File: config.mk
export PLATFORM = ihp-sg13g2
export DESIGN_NAME = param_fifo_generator
export DESIGN_NICKNAME = d
export VERILOG_FILES = /design/src/rtl/param_fifo_gen_pkg.sv /design/src/rtl/param_fifo_gen_mem.sv /design/src/rtl/param_fifo_generator.sv
export SDC_FILE = /design/constraint.sdc
export NUM_CORES = 1
export LEC_CHECK = 0
export BUFFER_PORTS_ARGS = -buffer_cell sg13g2_buf_2
export CORE_MARGIN = 30
export CORE_UTILIZATION = 62
export CTS_CLUSTER_DIAMETER = 50
export DETAILED_ROUTE_END_ITERATION = 16
export GPL_ROUTABILITY_DRIVEN = 0
export GPL_TIMING_DRIVEN = 0
export PLACE_DENSITY = 0.87
export SYNTH_ARGS = -nofsm -noshare
export SYNTH_HDL_FRONTEND = slang
export SYNTH_SLANG_ARGS = --single-unit
File: constraint.sdc
create_clock -name ARES_design_CLK -period 3.45 [get_ports ARES_design_CLK]
set_clock_uncertainty 0.05 [all_clocks]
set_input_delay 0.5175 -clock ARES_design_CLK [delete_from_list [all_inputs] [get_ports ARES_design_CLK]]
set_output_delay 0.5175 -clock ARES_design_CLK [all_outputs]
set_load 0.1 [all_outputs]
File: src/rtl/param_fifo_gen_pkg.sv
// Shared types and helpers for the parametrised show-ahead FIFO.
// Pointer arithmetic is written so that any depth, not only powers of two, wraps correctly.
package param_fifo_gen_pkg;

    typedef struct packed {
        logic full;
        logic afull;
        logic empty;
        logic aempty;
        logic ovf;
        logic unf;
    } fifo_status_t;

    function automatic int count_width(input int depth);
        return $clog2(depth + 1);
    endfunction

    function automatic int ptr_width(input int depth);
        return (depth > 1) ? $clog2(depth) : 1;
    endfunction

    // Compare-and-clear wrap keeps non-power-of-two depths from aliasing.
    function automatic logic [31:0] ptr_inc(input logic [31:0] ptr, input logic [31:0] depth);
        return (ptr == depth - 32'd1) ? 32'd0 : ptr + 32'd1;
    endfunction

endpackage

File: src/rtl/param_fifo_gen_mem.sv
// Register-array storage: one synchronous write port, one asynchronous read port.
// Contents are deliberately not reset; occupancy logic in the top decides what is valid.
module param_fifo_gen_mem
    import param_fifo_gen_pkg::*;
#(
    parameter int WIDTH = 32,
    parameter int DEPTH = 4,
    localparam int AW = ptr_width(DEPTH)
) (
    input  logic             clk,
    input  logic             we,
    input  logic [AW-1:0]    waddr,
    input  logic [WIDTH-1:0] wdata,
    input  logic [AW-1:0]    raddr,
    output logic [WIDTH-1:0] rdata
);

    logic [WIDTH-1:0] mem [DEPTH];

    always_ff @(posedge clk) begin
        if (we) begin
            mem[waddr] <= wdata;
        end
    end

    assign rdata = mem[raddr];

endmodule

File: src/rtl/param_fifo_generator.sv
// Parametrised first-word-fall-through FIFO with occupancy count, programmable
// almost-full/almost-empty flags, sticky overflow/underflow and synchronous flush.
module param_fifo_generator
    import param_fifo_gen_pkg::*;
#(
    parameter int WIDTH     = 32,
    parameter int DEPTH     = 4,
    parameter int AF_THRESH = DEPTH - 1,
    parameter int AE_THRESH = 1,
    localparam int CW       = count_width(DEPTH)
) (
    input  logic             ARES_design_CLK,
    input  logic             ARES_design_RESET,
    input  logic [WIDTH-1:0] ARES_design_WData,
    input  logic             ARES_design_Write,
    output logic             ARES_design_Full,
    output logic             ARES_design_AlmostFull,
    output logic [WIDTH-1:0] ARES_design_RData,
    input  logic             ARES_design_Read,
    output logic             ARES_design_Empty,
    output logic             ARES_design_AlmostEmpty,
    output logic [CW-1:0]    ARES_design_Count,
    input  logic             ARES_design_Flush,
    output logic             ARES_design_Overflow,
    output logic             ARES_design_Underflow
);

    localparam int PW = ptr_width(DEPTH);
    localparam logic [CW-1:0] DEPTH_C = CW'(DEPTH);
    localparam logic [CW-1:0] AF_C    = CW'(AF_THRESH);
    localparam logic [CW-1:0] AE_C    = CW'(AE_THRESH);
    localparam logic [CW-1:0] ONE_C   = CW'(1);

    logic [PW-1:0]    wr_ptr;
    logic [PW-1:0]    rd_ptr;
    logic [PW-1:0]    wr_ptr_nxt;
    logic [PW-1:0]    rd_ptr_nxt;
    logic [CW-1:0]    count;
    logic             ovf;
    logic             unf;
    logic             wr_acc;
    logic             rd_acc;
    logic             mem_we;
    logic [WIDTH-1:0] mem_rdata;

    // Every flag is a pure decode of registered state, so none of them can glitch from inputs.
    assign ARES_design_Full        = (count == DEPTH_C);
    assign ARES_design_Empty       = (count == '0);
    assign ARES_design_AlmostFull  = (count >= AF_C);
    assign ARES_design_AlmostEmpty = (count <= AE_C);
    assign ARES_design_Count       = count;
    assign ARES_design_Overflow    = ovf;
    assign ARES_design_Underflow   = unf;

    assign wr_acc = ARES_design_Write & (~ARES_design_Full | ARES_design_Read);
    assign rd_acc = ARES_design_Read & ~ARES_design_Empty;
    assign mem_we = wr_acc & ~ARES_design_Flush;

    assign wr_ptr_nxt = PW'(ptr_inc(32'(wr_ptr), 32'(DEPTH)));
    assign rd_ptr_nxt = PW'(ptr_inc(32'(rd_ptr), 32'(DEPTH)));

    always_ff @(posedge ARES_design_CLK or negedge ARES_design_RESET) begin
        if (!ARES_design_RESET) begin
            wr_ptr <= '0;
            rd_ptr <= '0;
            count  <= '0;
            ovf    <= 1'b0;
            unf    <= 1'b0;
        end else if (ARES_design_Flush) begin
            wr_ptr <= '0;
            rd_ptr <= '0;
            count  <= '0;
            ovf    <= 1'b0;
            unf    <= 1'b0;
        end else begin
            if (wr_acc) begin
                wr_ptr <= wr_ptr_nxt;
            end
            if (rd_acc) begin
                rd_ptr <= rd_ptr_nxt;
            end
            case ({wr_acc, rd_acc})
                2'b10:   count <= count + ONE_C;
                2'b01:   count <= count - ONE_C;
                default: count <= count;
            endcase
            // Errors are sticky: only reset or flush clears them.
            if (ARES_design_Write && !wr_acc) begin
                ovf <= 1'b1;
            end
            if (ARES_design_Read && !rd_acc) begin
                unf <= 1'b1;
            end
        end
    end

    param_fifo_gen_mem #(
        .WIDTH (WIDTH),
        .DEPTH (DEPTH)
    ) u_mem (
        .clk   (ARES_design_CLK),
        .we    (mem_we),
        .waddr (wr_ptr),
        .wdata (ARES_design_WData),
        .raddr (rd_ptr),
        .rdata (mem_rdata)
    );

    assign ARES_design_RData = ARES_design_Empty ? '0 : mem_rdata;

endmodule
Word level (Yosys, flattened, before mapping)

Memory sizes are Yosys's and may differ from the RTL's.
Index checks and enable logic that the tools add are counted.

$add $sub $neg: 4
Order comparisons: 2
Equal/unequal tests: 5
Mux-type cells: 15
Bitwise operators: 7
Reductions and logical operators: 10

Operators with widths:

| kind                  | number |
|---|---|
| $mux W32              | 1 |
| $mux W2               | 6 |
| $reduce_bool A2 Y1    | 4 |
| $eq A2 B2 Y1 const B  | 3 |
| $mux W1               | 6 |
| $pmux W3 S2           | 1 |
| $add A2 B1 Y2 const B | 2 |
| $add A3 B1 Y3 const B | 1 |
| $and A1 B1 Y1         | 3 |
| $eq A3 B3 Y1 const B  | 1 |
| $ge A3 B2 Y1 const B  | 1 |
| $le A3 B1 Y1 const B  | 1 |
| $logic_not A3 Y1      | 1 |
| $mux W3               | 1 |
| $not A1 Y1            | 3 |
| $reduce_bool A3 Y1    | 1 |
| $sub A3 B1 Y3 const B | 1 |
| $eq A2 B1 Y1 const B  | 1 |
| $logic_and A1 B1 Y1   | 2 |
| $logic_not A1 Y1      | 2 |
| $or A1 B1 Y1          | 1 |

Flip-flop bits (word level): 9
Bits in writable memories: 128
Bits of input ports: 37
Output and inout port bits: 41
Word-level logic and storage cells: 49
Memories: 1

Memory list:

| name      | words | bits a word | read ports | clocked after Yosys merged registers in | write ports | line                     | source |
|---|---|---|---|---|---|---|---|
| u_mem.mem | 4     | 32          | 1          | 0                                       | 1           | param_fifo_gen_mem.sv:18 | `logic [WIDTH-1:0] mem [DEPTH];` |

Depth between registers and ports, before layout

Gate-level depths: netlist of the first run.

Word-level depth: 8
Mapped depth: 7
Gate-level depth less buffers: 4

Cells and area by module

From an unflattened synthesis of the first run, not the netlist that was laid out.

Cells, all modules: 414
Area total of the unflattened synthesis: 11461.6 um^2

Modules (own cells, without submodules):

| module               | times used | cells an instance | area an instance (um^2) | sequential area each (um^2) |
|---|---|---|---|---|
| param_fifo_gen_mem   | 1          | 317               | 10211.4                 | 6270.6 |
| param_fifo_generator | 1          | 97                | 1250.1                  | 440.9 |

Worst setup path after synthesis of the first run

No wires, ideal clock.

Path kind: register to output
Start: register count[0], in the netlist ARES_design_Count[0]
End: output ARES_design_RData[22]
Arrival time: 2.001 ns
Slack: 0.882 ns
Stages on the path, launching flop included: 6
Path through: dfrbpq_1 > buf_1 > nor3_1 > buf_1 > buf_1 > nor2b_1

Cells in the longest elaborated chain, start to end: 2

RTL lines:

| element                     | line                        | source |
|---|---|---|
| from (decl)                 | param_fifo_generator.sv:38  | `logic [CW-1:0] count;` |
| from (signal assigned)      | param_fifo_generator.sv:83  | `2'b10: count <= count + ONE_C;` |
| from (signal assigned)      | param_fifo_generator.sv:84  | `2'b01: count <= count - ONE_C;` |
| from (signal assigned)      | param_fifo_generator.sv:85  | `default: count <= count;` |
| $logic_not A3 Y1            | param_fifo_generator.sv:48  | `assign ARES_design_Empty = (count == '0);` |
| named net ARES_design_Empty | param_fifo_generator.sv:20  | `output logic ARES_design_Empty,` |
| $mux W32                    | param_fifo_generator.sv:109 | `assign ARES_design_RData = ARES_design_Empty ? '0 : mem_rdata;` |
| to (decl)                   | param_fifo_generator.sv:18  | `output logic [WIDTH-1:0] ARES_design_RData,` |

The timed path passes the listed nets, and every way through them passes these cells.

Final worst setup path of the first run

Start: register rd_ptr[0]
End: output ARES_design_RData[20]

Cells in the longest elaborated chain, start to end: 2

RTL lines:

| element                | line                        | source |
|---|---|---|
| from (decl)            | param_fifo_generator.sv:35  | `logic [PW-1:0] rd_ptr;` |
| from (signal assigned) | param_fifo_generator.sv:80  | `rd_ptr <= rd_ptr_nxt;` |
| $mem_v2 Z4 W32         | n/a                         |  |
| $mux W32               | param_fifo_generator.sv:109 |  |

Every way passes these cells.

==> results of run 1 <==
-- critical path, delay by kind of cell, from the launching register on --
kind                   cells  cell delay (ps)
buffers and inverters      4             1080
DFF                        1              170
muxes                      1              270
and+or+nand+nor            1              130
-- worst max path at each step --
stage,start,end,slack (ps),cells after the start
4_1_cts,rd_ptr[0],ARES_design_RData[20],760,6
3_5_place_dp,rd_ptr[0],ARES_design_RData[20],1210,6
2_1_floorplan,ARES_design_Count[0],ARES_design_RData[22],880,5
5_1_grt,rd_ptr[0],ARES_design_RData[10],670,6
3_3_place_gp,rd_ptr[0],ARES_design_RData[17],1540,5
6_report,rd_ptr[0],ARES_design_RData[20],800,6
-- sequential cells by signal, summed over array words and instances, names as in the netlist --
| name | count |
|---|---|
| wr_ptr | 2 |
| ARES_design_Count | 3 |
| rd_ptr | 2 |
| ARES_design_Underflow | 1 |
| u_mem.mem | 128 |
| ARES_design_Overflow | 1 |
-- area by class of cell --
cell class,instances,area share
Clock buffer,49,0.06027
Clock inverter,9,0.003448
Timing Repair Buffer,104,0.06270
Inverter,3,0.001149
Sequential cell,137,0.4724
Tie cell,128,0.06538
Buffer,33,0.02988
Multi-Input combinational cell,240,0.3048
-- layer usage --
layer   vias up  wire length (microns)  track usage
Metal2     1797                  11490       0.1864
Metal4        2                    339    0.0007947
Metal1     2096                      -            -
Metal5        -                     18            0
Metal3       55                   8923       0.1106
-- power groups by stage --
stage / clock network [mW] / registers, mW / logic, mW
finish: 1.15 / 2.82 / 0.736
global route: 1.24 / 2.85 / 0.782
CTS: 1.16 / 2.82 / 0.740
detailed placement: 0 / 2.84 / 0.731
global placement: 0 / 2.82 / 0.704
floorplan: 0 / 2.79 / 0.595
-- stage by stage --
stage	instance area, sq um	instances	power (mW)
2_1_floorplan	12410	541	3.389
3_3_place_gp	13090	616	3.525
3_5_place_dp	13300	645	3.571
4_1_cts	14210	703	4.719
5_1_grt	14210	703	4.869
6_report	14210	703	4.708
-- kinds of logic (layout without fill, tap and decap cells) --
kind of cell | Yosys count | after routing | share of synthesized area
mux | 161 | 161 | 0.3103
xor+xnor | 3 | 3 | 0.003790
compound gates | 11 | 11 | 0.009474
simple gates | 65 | 65 | 0.05337
flops | 137 | 137 | 0.5841
other cells | 1 | 128 | 0.0006316
buf+inv | 36 | 198 | 0.03837
-- cells in the final DEF, fill, tap and decap left out, types with 3 or more instances in the layout --
cell	n
dfrbpq_1	137
tiehi	128
mux2_1	126
buf_2	85
buf_1	42
buf_4	35
nor2b_1	35
mux4_1	32
buf_8	23
inv_1	12
nor2_1	10
a21oi_1	6
nand2b_1	4
o21ai_1	3
mux2_2	3
==> metrics.csv, run 1 <==
stage,metric,value,unit
synthesis,synth_top_area_share,0.5841,
clock_tree,ctsResizeCount,0,
sta,rsz0062_at_grt,false,
detailed_routing,post_drt_via_cell_ratio,5.619,
setup_path,slowest_stage,buf_1,
placed_design,pre_cts_ws,1211,ps
clock_tree,cts_made_buffers,49,
clock_tree,htreeDepth,5,
status,outcome,"finished, violations left",
setup_path,crit_path_max_incr_delay,370,ps
setup_path,r2r_setup_slack,1480,ps
synthesis,yosysUniqueCellTypes,32,
synthesis,syn_area_per_cell,27.76,sq um
floorplanning,ios,78,
setup_path,critPathKind,flop to output port,
global_route,track_usage,0.07239,
placed_design,dpl.hpwl,15.36,mm
synthesis,synth_area_leaders,"dfrbpq_1, mux2_1, mux4_1, nor2b_1, buf_8",
sta,fin_crit,2649,ps
sta,holdWs,213.5,ps
sta,period_share,0.7679,
power_and_ir_drop,clockPowerShare,0.245,
floorplanning,die_width,196.1,microns
power_and_ir_drop,combPwrFrac,0.156,
detailed_routing,wirelength,20.77,mm
layout,drive_gt1_frac,0.2119,
placed_design,io_buffers,75,
clock_tree,clockBufferDepth,3,
sta,setup_viol,0,
global_route,grt_pass1_wl,31.72,mm
synthesis,ys_ff_latch,137,
sta,clock.fmax,0.3774,GHz
clock_tree,cts_root_buf,buf_4,
layout,syn_to_final_growth,23.65,%
power_and_ir_drop,p_sw_frac,0.1992,
power_and_ir_drop,ir_drop,3.503,mV
layout,layout.nets,733,
clock_tree,cts_hold_buffers,0,
global_route,grt_antenna_before_repair,0,
sta,tns,0,ps
clock_tree,clk_latency,430,ps
status,violations,max-fanout violations,
power_and_ir_drop,p_per_area,331.3,mW/mm^2
global_route,grt_pass1_vias,4433,
synthesis,synth_warnings,1,
floorplanning,row_count,35,
layout,regArea,0.006711,sq mm
clock_tree,cts_tree,built,
layout,final_core_util,0.7906,
power_and_ir_drop,p_int,3.770,mW
synthesis,synth_commonest_cells,"dfrbpq_1, mux2_1, nor2b_1, mux4_1, buf_1",
clock_tree,cts_setup_buffers,0,
clock_tree,cts_sinks,137,
setup_path,r2r-start,ARES_design_Count[1],
sta,hold_viol,0,
flow_run,drv_cap,0,
synthesis,synth.largest_area_cell,dfrbpq_1,
detailed_routing,vias,3950,
synthesis,yosysMostFrequentCell,dfrbpq_1,
sta,relSlewSlack,0.8231,
sta,timing.final.ws_setup,800.6,ps
setup_path,end_kind,output port,
floorplanning,initial_core_util,0.6394,
synthesis,synthesis.area,0.01149,sq mm
sta,worst_pin_slew,443.5,ps
detailed_routing,first_pass_iters,4,
sta,drv_slew,0,
floorplanning,die_y,196.1,microns
detailed_routing,first_iter_violations,188,
setup_path,required,2880,ps
power_and_ir_drop,p_sw,0.9377,mW
synthesis,synthFlopType,dfrbpq_1,
min_path,hold_class,input pin to async pin,
clock_tree,path_clk_slew,40,ps
detailed_routing,wl_per_cell,29.54,microns
floorplanning,tapCellCount,0,
sta,drv_fanout,1,
synthesis,postSynthCellCount,414,
global_route,grt_max_degree,17,
setup_path,r2r_cells,8,
floorplanning,design.core.area,0.01797,sq mm
layout,nFillCells,660,
floorplanning,die-area,0.03847,sq mm
power_and_ir_drop,power.leakage,340.3,nW
layout,multi_input_area,0.004331,sq mm
setup_path,worst_setup_path_start_kind,flop,
setup_path,cp.arrival,2080,ps
setup_path,worst_r2r_endpoint,u_mem.mem[0][25],
power_and_ir_drop,pwr-share-seq,0.599,
detailed_routing,ant_nets,0,
global_route,grt.overflow.total,0,
setup_path,worst-path-max-fanout,8,
synthesis,ys_seq_area_frac,0.5841,
setup_path,path_cells,"buf_1, buf_2, buf_1, mux4_1, nor2b_1, buf_2",
detailed_routing,drc,0,
layout,antenna_cells,0,
Power figures use the tool's default switching activity.
==> inputs of run 2 (changes only) <==
- CORE_UTILIZATION: 62 -> 52
- PLACE_DENSITY: 0.87 -> 0.78
- clock period: 3.45 -> 2.4 ns (I/O delays scaled with it)
==> run 2 against run 1 <==
The run still ends with max-fanout violations unresolved. Flip-flop and latch count unchanged. Die area increased by 13%. First-iteration DRC count increased by 3.7%. Combinational power increased by 44%. Via count increased by 1.2%. Setup slack got worse by 650 ps. Sequential share of layout area decreased by 2.1 points. Critical path type unchanged.
==> metrics.csv, run 2 (synthesis results as in run 1) <==
stage,metric,value,unit,change
setup_path,crit_path_max_incr_delay,250,ps,was 370 ps
placed_design,io_buffers,75,,unchanged
detailed_routing,drc,0,,unchanged
floorplanning,row_count,39,,was 35
power_and_ir_drop,combPwrFrac,0.134,,was 0.156
layout,final_common_cell,dfrbpq_1,,unchanged
clock_tree,cts_tree,built,,unchanged
clock_tree,cts_sinks,137,,unchanged
sta,drv_slew,0,,unchanged
layout,nFillCells,927,,was 660
sta,tns,0,ps,unchanged
min_path,hold_class,input pin to async pin,,unchanged
sta,worst_pin_slew,491.3,ps,was 443.5 ps
power_and_ir_drop,ir_drop,9.211,mV,was 3.503 mV
placed_design,dpl.hpwl,15.81,mm,was 15.36 mm
setup_path,required,1990,ps,was 2880 ps
floorplanning,die_y,208.7,microns,was 196.1 microns
setup_path,path_cells,"buf_1, buf_2, buf_2, mux4_1, nor2b_1, buf_2",,"was buf_1, buf_2, buf_1, mux4_1, nor2b_1, buf_2"
floorplanning,initial_core_util,0.5255,,was 0.6394
power_and_ir_drop,power.leakage,564.5,nW,was 340.3 nW
clock_tree,clk_latency,360,ps,was 430 ps
setup_path,worst_r2r_endpoint,u_mem.mem[0][8],,was u_mem.mem[0][25]
sta,period_share,0.9360,,
status,violations,max-fanout violations,,unchanged
detailed_routing,post_drt_via_cell_ratio,5.684,,was 5.619
sta,rsz0062_at_grt,false,,unchanged
global_route,grt_max_degree,17,,unchanged
floorplanning,die_width,208.7,microns,was 196.1 microns
setup_path,path_buf_inv,4,,unchanged
flow_run,drv_cap,0,,unchanged
global_route,grtUsagemetal3,0.1119,,was 0.1106
setup_path,critPathKind,flop to output port,,unchanged
clock_tree,cts_made_buffers,49,,unchanged
setup_path,r2r_setup_slack,380,ps,was 1480 ps
power_and_ir_drop,p_int,6.414,mW,was 3.770 mW
sta,hold_viol,0,,unchanged
setup_path,crit_top_cell,buf_2,,
detailed_routing,ant_nets,0,,unchanged
layout,layout.nets,733,,unchanged
power_and_ir_drop,p_per_area,533.8,mW/mm^2,was 331.3 mW/mm^2
clock_tree,clockBufferDepth,3,,unchanged
power_and_ir_drop,p_sw_frac,0.1919,,was 0.1992
detailed_routing,wl_metal2,11.66,mm,was 11.49 mm
setup_path,worst_setup_path_start_kind,flop,,unchanged
layout,antenna_cells,0,,unchanged
floorplanning,tapCellCount,0,,unchanged
setup_path,r2r-start,ARES_design_Count[1],,unchanged
detailed_routing,metal3WireLength,9.607,mm,was 8.923 mm
layout,largest_reg_flops,128,,unchanged
sta,timing.final.ws_setup,153.5,ps,was 800.6 ps
floorplanning,ios,78,,unchanged
detailed_routing,first_pass_iters,4,,unchanged
detailed_routing,wl_per_cell,30.62,microns,was 29.54 microns
setup_path,cp.depth,6,,unchanged
sta,clock.fmax,0.4451,GHz,
global_route,grt_pass1_wl,32.89,mm,was 31.72 mm
setup_path,endpoint,ARES_design_RData[21],,was ARES_design_RData[20]
placed_design,placedInstanceArea,0.01330,sq mm,unchanged
clock_tree,path_clk_slew,30,ps,was 40 ps
global_route,grt_pass1_vias,4580,,was 4433
setup_path,crit_path_start,rd_ptr[0],,unchanged
placed_design,pre_cts_ws,291.1,ps,was 1211 ps
layout,syn_to_final_growth,29.40,%,was 23.65%
layout,drive_gt1_frac,0.2219,,was 0.2119
global_route,metal4_usage,0.001956,,was 0.0007947
power_and_ir_drop,clockPowerShare,0.354,,was 0.245
setup_path,slowest_stage,buf_2,,was buf_1
sta,fin_crit,2246,ps,
detailed_routing,wirelength,21.53,mm,was 20.77 mm
clock_tree,htreeDepth,5,,unchanged
floorplanning,design.core.area,0.02187,sq mm,was 0.01797 sq mm
setup_path,cpLargestDelayFamily,buffers and inverters,,unchanged
global_route,grt_antenna_before_repair,0,,unchanged
power_and_ir_drop,p_sw,1.523,mW,was 0.9377 mW
setup_path,cp.arrival,1840,ps,was 2080 ps
sta,drv_fanout,1,,unchanged
clock_tree,cts_hold_buffers,0,,unchanged
setup_path,end_kind,output port,,unchanged
clock_tree,cts_root_buf,buf_8,,was buf_4
detailed_routing,first_iter_violations,195,,was 188
global_route,grt_busiest_layer,Metal2,,unchanged
detailed_routing,vias,3996,,was 3950
layout,largest-register,u_mem.mem,,unchanged
detailed_routing,dr_wl_metal4,260,microns,was 339 microns
power_and_ir_drop,pwr-share-seq,0.512,,was 0.599
sta,setup_viol,0,,unchanged
layout,final_cell_mix,"dfrbpq_1, tiehi, mux2_1",,unchanged
layout,fin_cells,703,,unchanged
status,outcome,"finished, violations left",,unchanged
sta,relSlewSlack,0.8041,,was 0.8231
global_route,track_usage,0.06809,,was 0.07239
layout,final_area,0.01487,sq mm,was 0.01421 sq mm
global_route,grt.overflow.total,0,,unchanged
setup_path,r2r_cells,8,,unchanged
floorplanning,die-area,0.04353,sq mm,was 0.03847 sq mm
placed_design,dp_cells,645,,unchanged
clock_tree,cts_setup_buffers,0,,unchanged
global_route,metal2_usage,0.1643,,was 0.1864
setup_path,worst-path-max-fanout,8,,unchanged
## run 2: cell types whose count changed in the layout (fill, tap and decap cells not counted)
cell    delta
buf_16    +16
buf_4     -33
buf_2      +7
buf_1      -7
buf_8     +17
## run 2: what timing repair did
| action | in CTS | in global routing |
|---|---|---|
| pin swaps | 0 | 0 |
| gates resized for setup | 4 | 3 |
| setup endpoints to repair | 17 | 23 |
## run 2: metrics by stage
stage               hold WS, ps  total power, mW  utilization
floorplan                 248.6            4.872            -
CTS                       105.5            7.964       0.6798
global route              94.60            8.181       0.6800
global placement          223.2            5.069       0.5988
finish                    118.1            7.937       0.6800
detailed placement        225.7            5.138       0.6084
## run 2: power by group through the flow
stage	clock network [mW]	logic, mW	registers [mW]
detailed placement	0	1.05	4.08
CTS	2.83	1.07	4.07
global placement	0	1.02	4.05
floorplan	0	0.855	4.02
finish	2.81	1.06	4.06
global route	2.95	1.13	4.10
## run 2: final cells by class
class / count / area (sq um) / share of cell area
flip-flops and latches: 137 / 6711 / 0.4514
multi-input cells: 240 / 4331 / 0.2913
clock buffers: 49 / 1504 / 0.1012
tie cells: 128 / 929.0 / 0.06248
repair buffers: 104 / 903.6 / 0.06077
plain buffers: 33 / 424.6 / 0.02855
clock inverters: 9 / 48.99 / 0.003295
inverters: 3 / 16.33 / 0.001098
## run 2: worst min-delay path by stage
stage                                     from              endpoint  cells past startpoint
after floorplan               u_mem.mem[0][10]      u_mem.mem[0][10]                      1
after global placement    ARES_design_Overflow  ARES_design_Overflow                      2
after CTS                    ARES_design_RESET             wr_ptr[1]                      1
final                        ARES_design_RESET             wr_ptr[1]                      1
after global routing         ARES_design_RESET             wr_ptr[1]                      1
after detailed placement  ARES_design_Overflow  ARES_design_Overflow                      2
## run 2: routing by layer
metal,part of all wire,up-vias
Metal1,-,2094
Metal2,0.54,1866
Metal3,0.45,36
Metal4,0.012,0
Metal5,0,-
